===== config.mk =====
export PLATFORM = ihp-sg13g2
export DESIGN_NAME = uart_rx_ctrl_flat
export DESIGN_NICKNAME = d
export VERILOG_FILES = /design/src/rtl/uart_rx_ctrl_if.sv /design/src/rtl/uart_rx_ctrl.sv /design/src/flat_wrapper.sv
export SDC_FILE = /design/constraint.sdc
export NUM_CORES = 1
export LEC_CHECK = 0
export ABC_AREA = 1
export BUFFER_PORTS_ARGS = -buffer_cell sg13g2_buf_2
export CAP_MARGIN = 20
export CORE_MARGIN = 22
export CORE_UTILIZATION = 45
export DETAILED_ROUTE_END_ITERATION = 16
export GPL_TIMING_DRIVEN = 0
export PLACE_DENSITY = 0.7
export REMOVE_ABC_BUFFERS = 1
export SETUP_SLACK_MARGIN = 0.05
export SLEW_MARGIN = 10
export SYNTH_ARGS = -nofsm -noshare
export SYNTH_HDL_FRONTEND = slang
export SYNTH_SLANG_ARGS = --single-unit

===== constraint.sdc =====
create_clock -name i_clk -period 2.4 [get_ports i_clk]
set_clock_uncertainty 0.1 [all_clocks]
set_input_delay 0.48 -clock i_clk [delete_from_list [all_inputs] [get_ports i_clk]]
set_output_delay 0.48 -clock i_clk [all_outputs]
set_load 0.05 [all_outputs]

===== src/rtl/uart_rx_ctrl_if.sv =====
// Receive-word handshake between the UART RX sequencer and its consumer.
// A word is transferred on every clock edge where o_valid and i_ready are both high.
interface uart_rx_ctrl_if #(
    parameter int DATA_BITS = 8
);
    logic [DATA_BITS-1:0] o_data;
    logic                 o_valid;
    logic                 i_ready;

    modport master (output o_data, output o_valid, input i_ready);
    modport slave  (input o_data, input o_valid, output i_ready);
endinterface


===== src/rtl/uart_rx_ctrl.sv =====
// UART receive sequencer: start detection, mid-bit sampling on the oversample tick,
// LSB-first assembly, stop-bit check and a single-entry valid/ready output stage.
module uart_rx_ctrl #(
    parameter int OSR       = 16,
    parameter int DATA_BITS = 8
) (
    input  logic                  i_clk,
    input  logic                  i_rst_n,
    input  logic                  i_en,
    input  logic                  i_rx,
    uart_rx_ctrl_if.master        host,
    output logic                  o_frame_err,
    output logic                  o_overrun,
    output logic                  o_busy,
    output logic [2:0]            o_dbg_state
);
    localparam int TW = $clog2(OSR);
    localparam int BW = $clog2(DATA_BITS + 1);
    localparam logic [TW-1:0] TICK_MID = TW'(OSR / 2 - 1);
    localparam logic [TW-1:0] TICK_END = TW'(OSR - 1);
    localparam logic [BW-1:0] BIT_LAST = BW'(DATA_BITS - 1);

    typedef enum logic [2:0] {
        S_IDLE  = 3'd0,
        S_START = 3'd1,
        S_DATA  = 3'd2,
        S_STOP  = 3'd3,
        S_BREAK = 3'd4
    } state_t;

    state_t               state, state_nx;
    logic [TW-1:0]        tick, tick_nx;
    logic [BW-1:0]        bit_cnt, bit_nx;
    logic [DATA_BITS-1:0] shreg, shreg_nx;
    logic                 rx_meta, rx_s;
    logic                 word_done, stop_low;

    // Two-flop synchronizer, preset to the idle-high line level.
    always_ff @(posedge i_clk or negedge i_rst_n) begin
        if (!i_rst_n) begin
            rx_meta <= 1'b1;
            rx_s    <= 1'b1;
        end else begin
            rx_meta <= i_rx;
            rx_s    <= rx_meta;
        end
    end

    always_ff @(posedge i_clk or negedge i_rst_n) begin
        if (!i_rst_n) begin
            state   <= S_IDLE;
            tick    <= '0;
            bit_cnt <= '0;
            shreg   <= '0;
        end else begin
            state   <= state_nx;
            tick    <= tick_nx;
            bit_cnt <= bit_nx;
            shreg   <= shreg_nx;
        end
    end

    always_comb begin
        state_nx  = state;
        tick_nx   = tick;
        bit_nx    = bit_cnt;
        shreg_nx  = shreg;
        word_done = 1'b0;
        stop_low  = 1'b0;
        if (i_en) begin
            case (state)
                S_IDLE: begin
                    if (!rx_s) begin
                        state_nx = S_START;
                        tick_nx  = '0;
                    end
                end
                S_START: begin
                    if (tick == TICK_MID) begin
                        tick_nx  = '0;
                        bit_nx   = '0;
                        state_nx = rx_s ? S_IDLE : S_DATA;
                    end else begin
                        tick_nx = tick + 1'b1;
                    end
                end
                S_DATA: begin
                    if (tick == TICK_END) begin
                        tick_nx  = '0;
                        shreg_nx = {rx_s, shreg[DATA_BITS-1:1]};
                        bit_nx   = bit_cnt + 1'b1;
                        if (bit_cnt == BIT_LAST) state_nx = S_STOP;
                    end else begin
                        tick_nx = tick + 1'b1;
                    end
                end
                S_STOP: begin
                    if (tick == TICK_END) begin
                        tick_nx   = '0;
                        word_done = 1'b1;
                        stop_low  = !rx_s;
                        // A low stop bit parks in BREAK so a held-low line cannot retrigger.
                        state_nx  = rx_s ? S_IDLE : S_BREAK;
                    end else begin
                        tick_nx = tick + 1'b1;
                    end
                end
                S_BREAK: begin
                    if (rx_s) state_nx = S_IDLE;
                end
                default: state_nx = S_IDLE;
            endcase
        end
    end

    // A new word always lands; it counts as an overrun only if the held one was not taken this cycle.
    always_ff @(posedge i_clk or negedge i_rst_n) begin
        if (!i_rst_n) begin
            host.o_data  <= '0;
            host.o_valid <= 1'b0;
            o_frame_err  <= 1'b0;
            o_overrun    <= 1'b0;
        end else begin
            o_frame_err <= stop_low;
            if (word_done) begin
                host.o_data  <= shreg;
                host.o_valid <= 1'b1;
                o_overrun    <= host.o_valid & ~host.i_ready;
            end else begin
                o_overrun <= 1'b0;
                if (host.o_valid && host.i_ready) host.o_valid <= 1'b0;
            end
        end
    end

    assign o_busy      = (state != S_IDLE);
    assign o_dbg_state = state;
endmodule

===== src/flat_wrapper.sv =====
// flat-port wrapper written by rule: the top's interface ports become plain ports
module uart_rx_ctrl_flat 
#(
    parameter int OSR       = 16,
    parameter int DATA_BITS = 8
)
  (i_clk, i_rst_n, i_en, i_rx, o_frame_err, o_overrun, o_busy, o_dbg_state, host_o_data, host_o_valid, host_i_ready);
  uart_rx_ctrl_if #(.DATA_BITS(DATA_BITS)) host_i ();
  input  logic i_clk;
  input  logic i_rst_n;
  input  logic i_en;
  input  logic i_rx;
  output logic o_frame_err;
  output logic o_overrun;
  output logic o_busy;
  output logic [2:0] o_dbg_state;
  output wire logic [$bits(host_i.o_data)-1:0] host_o_data;
  output wire logic [$bits(host_i.o_valid)-1:0] host_o_valid;
  input wire logic [$bits(host_i.i_ready)-1:0] host_i_ready;
  assign host_o_data = host_i.o_data;
  assign host_o_valid = host_i.o_valid;
  assign host_i.i_ready = host_i_ready;
  uart_rx_ctrl #(.OSR(OSR), .DATA_BITS(DATA_BITS)) u_core (.i_clk(i_clk), .i_rst_n(i_rst_n), .i_en(i_en), .i_rx(i_rx), .host(host_i), .o_frame_err(o_frame_err), .o_overrun(o_overrun), .o_busy(o_busy), .o_dbg_state(o_dbg_state));
endmodule

---- Word level (Yosys, flattened, before mapping) ----
Index checks and enable logic that the tools add are counted.
storage, ports and cells
  output and inout port bits .............. 15
  register bits ........................... 32
  logic and storage cells ................. 64
  bits of input ports ..................... 5
cells by class
  equal/unequal tests ..................... 13
  bitwise operators ....................... 2
  $add $sub $neg .......................... 2
  mux-type cells .......................... 25
  reduce and logical (&&, ||, !) cells .... 12
operators with widths
  cell                 count
  $mux 3               7
  $mux 4               5
  $pmux 3 s5           1
  $pmux 4 s3           1
  $ne 2x1->1 const B   5
  $mux 1               9
  $add 4x1->4 const B  2
  $eq 4x3->1 const B   2
  $pmux 4 s2           1
  $reduce_and 7->1     1
  $eq 3x2->1 const B   2
  $reduce_and 3->1     2
  $reduce_bool 3->1    2
  $eq 4x4->1 const B   1
  $reduce_and 4->1     1
  $reduce_bool 2->1    2
  $eq 3x1->1 const B   1
  $eq 3x3->1 const B   1
  $logic_not 3->1      1
  $mux 2               1
  $ne 2x2->1 const B   1
  $reduce_or 2->1      1
  $and 1x1->1          1
  $logic_and 1x1->1    1
  2 further kinds      2

---- Longest topological paths before layout ----
Gate-level depths: netlist (run 1).
  depth in word-level cells ............... 5
  depth in mapped cells ................... 9

---- Worst setup path before layout (run 1) ----
Ideal clock, no wire load.
  path type ............................... register to output
  start ................................... register u_core.state[2], in the netlist u_core.o_dbg_state[2]
  end ..................................... output port o_busy
  stages on the path, launching flop included .. 3
  data required time ...................... 1.820 ns
  arrival time ............................ 0.678 ns
  slack ................................... 1.142 ns
  path through ............................ dfrbpq_1 nor2_1 nand2_2
between the ends
  cells in the longest elaborated chain, start to end .. 1
RTL lines
  item                    RTL line             text
  start, declared         uart_rx_ctrl.sv:31   state_t state, state_nx;
  start signal, assigned  uart_rx_ctrl.sv:56   state <= state_nx;
  $reduce_bool 3->1       uart_rx_ctrl.sv:136  assign o_busy = (state != S_IDLE);
  end, declared           flat_wrapper.sv:15   output logic o_busy;
Every way passes these cells.

---- Worst setup path in the final report (run 1) ----
Ends and elaborated chain as after synthesis.

==> results of run 1 <==
-- cell type report --
type	instances	area share, %
clock buffers	9	4.37
inverters	24	4.49
multi-input cells	106	30.3
flip-flops and latches	32	52.4
repair buffers	30	8.43
-- worst min-delay path by stage --
stage              startpoint     endpoint
5_1_grt        u_core.rx_meta  u_core.rx_s
3_5_place_dp   u_core.rx_meta  u_core.rx_s
2_1_floorplan  u_core.rx_meta  u_core.rx_s
4_1_cts        u_core.rx_meta  u_core.rx_s
6_report       u_core.rx_meta  u_core.rx_s
3_3_place_gp   u_core.rx_meta  u_core.rx_s
-- synthesized netlist by cell type, drive strengths merged --
| cell | number | share of area [%] |
|---|---|---|
| o21ai | 19 | 6.4 |
| inv | 24 | 5.0 |
| dfrbpq | 32 | 58 |
| nand2 | 49 | 14 |
| nand2b | 5 | 1.7 |
| nand3b | 1 | 0.47 |
| buf | 4 | 3.6 |
| nor2b | 4 | 1.7 |
| nor2 | 12 | 3.4 |
| nor3 | 4 | 2.1 |
| a22oi | 1 | 0.40 |
| nand3 | 7 | 2.3 |
| a21oi | 4 | 1.3 |
-- per-layer routing --
metal	part of all wire, %	vias up	GRT usage (%)
Metal5	0	-	0
Metal4	0.59	0	0
Metal3	49	10	7.40
Metal2	50	492	10.4
Metal1	-	615	-
-- cell families after synthesis --
logic type / synth area share (%)
AOI/OAI and AO/OA: 8.11
buffers and inverters: 8.58
and+or+nand+nor: 25.4
DFF: 57.9
-- per-stage QoR --
| step | instance area, um^2 | instances | util [%] | setup WS, ns | total power, uW |
|---|---|---|---|---|---|
| global route | 2990 | 201 | 51.2 | 0.782 | 1380 |
| finish | 2990 | 201 | 51.2 | 0.915 | 1320 |
| CTS | 2990 | 201 | 51.2 | 0.885 | 1330 |
| detailed placement | 2860 | 192 | 49.0 | 1.05 | 1070 |
| global placement | 2780 | 181 | 47.6 | 0.786 | 1060 |
| floorplan | 2610 | 162 | - | 0.967 | 1010 |
-- state kept, by name, indices dropped and copies added, names as in the netlist --
| signal | cells |
|---|---|
| u_core.bit_cnt | 4 |
| u_core.host.o_data | 8 |
| u_core.host.o_valid | 1 |
| u_core.o_dbg_state | 3 |
| u_core.o_frame_err | 1 |
| u_core.o_overrun | 1 |
| u_core.rx_meta | 1 |
| u_core.rx_s | 1 |
| u_core.shreg | 8 |
| u_core.tick | 4 |
-- power breakdown --
part	switching (uW)	internal, uW
clock network	116	137
logic	164	85.6
registers	27.9	787
==> out/results.txt, run 1 <==
Post-CTS Repair Setup Buffers: 0
Startpoint types: flip-flop
Cell area after synthesis: 2710 um^2
Gr ovfl total: 0
WHS: 0.0971 ns
Post-DP HPWL: 3.07 mm
Wire length on Metal4: 24 um
Tap Cells: 0
Type of the most critical hold path: reg -> reg
Max clock buf depth: 2
Initial core utilization: 46.3%
WP data arrival: 0.90 ns
MaxCap Viol Count: 0
Critical path fanouts, max: 7
Crit Path Category: reg -> out
Final period util: 61.9%
Largest net degree at the start of global routing: 9
Most common cell after layout, fill and taps aside: nand2_1
Worst-case reg-to-reg path depth: 9
Cell area power density: 440 nW/um^2
CP endpoint: o_busy
Drt pass-1 iters: 4
Synth Area per Inst: 16.3 um^2
DRC: 0
Core area: 5840 um^2
Die extent in y: 122 um
TritonCTS Buffers: 9
Antenna Nets Post-Route: 0
Clk sinks: 32
Worst slew margin: 90.2%
GPL Wtd Cong: 0.501
RSZ-0062 raised after global routing: no
Final count of hold timing violations: 0
Reg2Reg Setup Slack: 1.14 ns
Setup_tns: 0 ns
Share of layout cells above drive strength 1: 20.4%
Slowest CP cell: dfrbpq_1
Multi-input gate area: 907 um^2
Crit path required time: 1.82 ns
Seq/Total Area, Yosys: 57.9%
Root Buffer: buf_4
Commonest non-fill, non-tap cells in the layout: nand2_1, dfrbpq_1, inv_1
Max stage delay on crit path: 0.25 ns
Register area: 1570 um^2
Pins over their fanout limit: 0
CTS tree: built
Vias per cell: 5.56
Die Width: 122 um
Fmax: 674 MHz
Cell row count: 20
Peak VDD IR: 4590 uV
Metal3 wire len: 1.99 mm
Global-route wire length before repair: 6.81 mm
Status: completed
Post-synth cell types: 20
Top delay family on crit path: simple AND/OR/NAND/NOR gates
Post-CTS Resized: 0
Fin nets: 208
Max-slew violation count: 0
Post-CTS Hold Buffers: 0
IO buf count: 19
CP Cell Sequence: nor2_1 -> nand2_2 -> buf_2
Die area: 14800 um^2
Worst slew pin tran: 0.246 ns
P&R area growth vs syn: 10.5%
Crit Reg-Reg Endpoint: u_core.o_dbg_state[2]
Crit end category: output pin
Synth warn: 1
Initial drt markers: 46
Vias in the first global route: 1176
Clock latency on the worst-skew pair: 0.21 ns
Routed wire length: 4.07 mm
Vias: 1117
Hold depth: 0
Crit path time final: 1.48 ns
Worst reg2reg startpoint: u_core.tick[0]
Leak Pwr: 0.192 uW
Diodes inserted: 0
Finish-stage setup viols: 0
WP depth: 3
Avg WL per Cell: 20.2 um
Clock transition at path regs: 0.04 ns
H-tree levels: 3
Fillers: 335
Cells after Synth: 166
Antenna violations before repair: 0
Buf/Inv on CP: 1
Synth Register Bits: 32
Wire length on Metal2: 2.05 mm
GRT Total Usage: 4.36%
Worst setup startpoint: u_core.o_dbg_state[2]
Ports: 20
Note: power is estimated with default switching activity, not from simulation.
==> run 2: changes to the inputs <==
--- a/config.mk
+++ b/config.mk
@@ -5,14 +5,14 @@
 export SDC_FILE = /design/constraint.sdc
 export NUM_CORES = 1
 export LEC_CHECK = 0
-export ABC_AREA = 1
+export ABC_AREA = 0
 export BUFFER_PORTS_ARGS = -buffer_cell sg13g2_buf_2
 export CAP_MARGIN = 20
 export CORE_MARGIN = 22
 export CORE_UTILIZATION = 45
 export DETAILED_ROUTE_END_ITERATION = 16
 export GPL_TIMING_DRIVEN = 0
-export PLACE_DENSITY = 0.7
+export PLACE_DENSITY = 0.71
 export REMOVE_ABC_BUFFERS = 1
 export SETUP_SLACK_MARGIN = 0.05
 export SLEW_MARGIN = 10
==> constraint.sdc (replaced) <==
create_clock -name i_clk -period 1.4 [get_ports i_clk]
set_clock_uncertainty 0.1 [all_clocks]
set_input_delay 0.28 -clock i_clk [delete_from_list [all_inputs] [get_ports i_clk]]
set_output_delay 0.28 -clock i_clk [all_outputs]
set_load 0.05 [all_outputs]
==> run 2 against run 1 <==
First-iteration DRC count grew 52%. Synthesized cell count decreased by 28%. Count of clock-buffer cells in the layout unchanged. Non-clock buffer count fell by 1. Worst setup slack worse by 0.79 ns. Critical path type is now reg -> reg. Critical endpoint is now u_core.o_dbg_state[0]. Largest cell class unchanged. Largest power group unchanged. Highest routed layer unchanged.
==> out/results.txt, run 2 <==
Finished Layout Cells: 155 (-23%)
Antenna Nets Post-Route: 0 (unchanged)
Clock transition at path regs: 0.04 ns (about the same)
Tap Cells: 0 (unchanged)
Global-route wire length before repair: 5.99 mm (-12%)
Fmax: 782 MHz
DRC: 0 (unchanged)
Root Buffer: buf_4
Share of layout cells above drive strength 1: 24.5% (+4.1 points)
Cells after Synth: 120 (-28%)
Crit end category: flip-flop
Final Core Density: 53.8% (+2.6 points)
GRT Total Usage: 4.03% (-0.33 points)
Cell row count: 19 (-5.0%)
Slowest CP cell: dfrbpq_1
Core area: 5410 um^2 (-7.4%)
Pins over their fanout limit: 0 (unchanged)
Most common cell after layout, fill and taps aside: dfrbpq_1
Worst slew pin tran: 0.241 ns (-0.00472 ns)
Routed wire length: 3.92 mm (-3.5%)
Most used cell, CP: or3_1
GPL Wtd Cong: 0.476 (-5.1%)
Synth warn: 1 (unchanged)
Seq/Total Area, Yosys: 60.5% (+2.6 points)
RSZ-0062 raised after global routing: no
Commonest non-fill, non-tap cells in the layout: dfrbpq_1, buf_2, mux2_1
Vias: 974 (-13%)
Final period util: 91.3%
Crit Path Category: reg -> reg
Synth cell count leaders: dfrbpq_1, mux2_1, o21ai_1
Leak Pwr: 0.172 uW (-11%)
Synth Area per Inst: 21.6 um^2 (+32%)
Area contributors post-synth: dfrbpq_1, mux2_1, o21ai_1, a21o_1, nand2_1
Avg WL per Cell: 25.3 um (+25%)
Clk sinks: 32 (unchanged)
Clock latency on the worst-skew pair: 0.22 ns (about the same)
Startpoint types: flip-flop
Overall Power: 2330 uW (+77%)
Max-slew violation count: 0 (unchanged)
Initial core utilization: 47.8% (+1.5 points)
Crit path required time: 1.40 ns (-0.42 ns)
Max clock buf depth: 2 (unchanged)
Post-DP HPWL: 2.96 mm (-3.4%)
Die area: 14400 um^2 (-2.8%)
Die Width: 120 um (-1.4%)
Drt pass-1 iters: 3 (-1)
WP data arrival: 1.28 ns (+0.38 ns)
Yosys top cell by area: dfrbpq_1
Most instantiated library cell after synthesis: dfrbpq_1
Initial drt markers: 70 (+52%)
Max stage delay on crit path: 0.22 ns (-0.03 ns)
Ports: 20 (unchanged)
Vias in the first global route: 999 (-15%)
P&R area growth vs syn: 12.5%
Fillers: 293 (-13%)
CTS tree: built
CP Cell Sequence: nand2b_1 -> or3_1 -> buf_1 -> or3_1 -> nand3_1
Finish-stage setup viols: 0 (unchanged)
Antenna violations before repair: 0 (unchanged)
Cell area after synthesis: 2590 um^2 (-4.4%)
Fin nets: 162 (-22%)
Peak VDD IR: 5120 uV (+11%)
Cell Count Post-Placement: 145 (-24%)
Largest net degree at the start of global routing: 9 (unchanged)
Vias per cell: 6.28 (+13%)
H-tree levels: 3 (unchanged)
Critical path fanouts, max: 8 (+1)
Die extent in y: 120 um (-1.4%)
Top delay family on crit path: simple AND/OR/NAND/NOR gates
Hold depth: 2 (+2)
Gr ovfl total: 0 (unchanged)
Worst slew margin: 90.4% (+0.19 points)
Cell area power density: 801 nW/um^2 (+82%)
IO buf count: 19 (unchanged)
Status: completed
Buf/Inv on CP: 1 (unchanged)
Crit path time final: 1.28 ns
Top-area cell type share of the netlist area: 60.5% (+2.6 points)
Worst-case reg-to-reg path depth: 5 (-4)
Post-synth cell types: 27 (+35%)
Type of the most critical hold path: in -> reg
WP depth: 5 (+2)
TritonCTS Buffers: 9 (unchanged)
Synth Register Bits: 32 (unchanged)
Ys flop type: dfrbpq_1
MaxCap Viol Count: 0 (unchanged)
Top Registers: u_core.host.o_data: 8 flops, u_core.shreg: 8 flops
Diodes inserted: 0 (unchanged)
Final count of hold timing violations: 0 (unchanged)
## run 2: changes by cell type after synthesis, moves of 4 or more
cell	previous run	this run
nand2_2	4	0
nor2_1	11	1
nand2_1	45	8
mux2_1	0	14
a21o_1	0	5
o21ai_1	19	12
inv_1	22	5
## run 2: report_power, final
part,switching (uW),internal (uW)
logic,227,162
registers,100,1410
clock network,195,234
## run 2: final timing paths
path	start	to	slack, ns
worst max-delay path	u_core.o_dbg_state[2]	u_core.o_dbg_state[0]	0.12
worst min-delay path	i_rx	u_core.rx_meta	0.07
worst max register to register	u_core.o_dbg_state[2]	u_core.o_dbg_state[0]	0.12
worst min register to register	u_core.rx_meta	u_core.rx_s	0.10
max in group asynchronous	i_rst_n	u_core.o_dbg_state[2]	0.57
min in group asynchronous	i_rst_n	u_core.shreg[1]	0.29
## run 2: layout make-up
| cell class | count | area [um^2] | area share, % |
|---|---|---|---|
| Timing Repair Buffer | 29 | 254 | 8.72 |
| Inverter | 5 | 27.2 | 0.935 |
| Sequential cell | 32 | 1570 | 53.8 |
| Multi-Input combinational cell | 80 | 933 | 32.0 |
| Clock buffer | 9 | 131 | 4.49 |
## run 2: logic make-up (layout without fill, tap and decap cells)
family,count (synthesis),after routing,synth area share [%]
multiplexers,16,16,11.4
flip-flops,32,32,60.5
AO/OA/AOI/OAI,22,22,8.41
XOR/XNOR,1,1,0.561
buffers and inverters,8,43,3.43
AND/OR/NAND/NOR,41,41,15.7
## run 2: stage by stage
stage               hold slack [ns]  cell area, um^2  setup slack [ns]  setup TNS (ns)
floorplan                    0.0836             2530             0.182               0
global placement             0.0849             2700            0.0331               0
detailed placement           0.0895             2770           -0.0932          -0.480
CTS                          0.0597             2900            0.0790               0
global route                 0.0464             2910            0.0591               0
finish                       0.0687             2910             0.122               0
## run 2: repair_timing
item	in CTS	in global routing
hold buffers	0	0
gates resized for setup	1	2
endpoints found under the hold margin	0	0
setup buffers	1	0
endpoints found under the setup margin	8	4
pin swaps	1	0
## run 2: per-layer routing
layer	share of wire, %	routed length (um)	up-vias	track usage (%)
Metal5	0	0	-	0
Metal4	1.3	51	0	0
Metal3	44	1720	10	6.50
Metal2	55	2150	445	10.1
Metal1	-	-	519	-
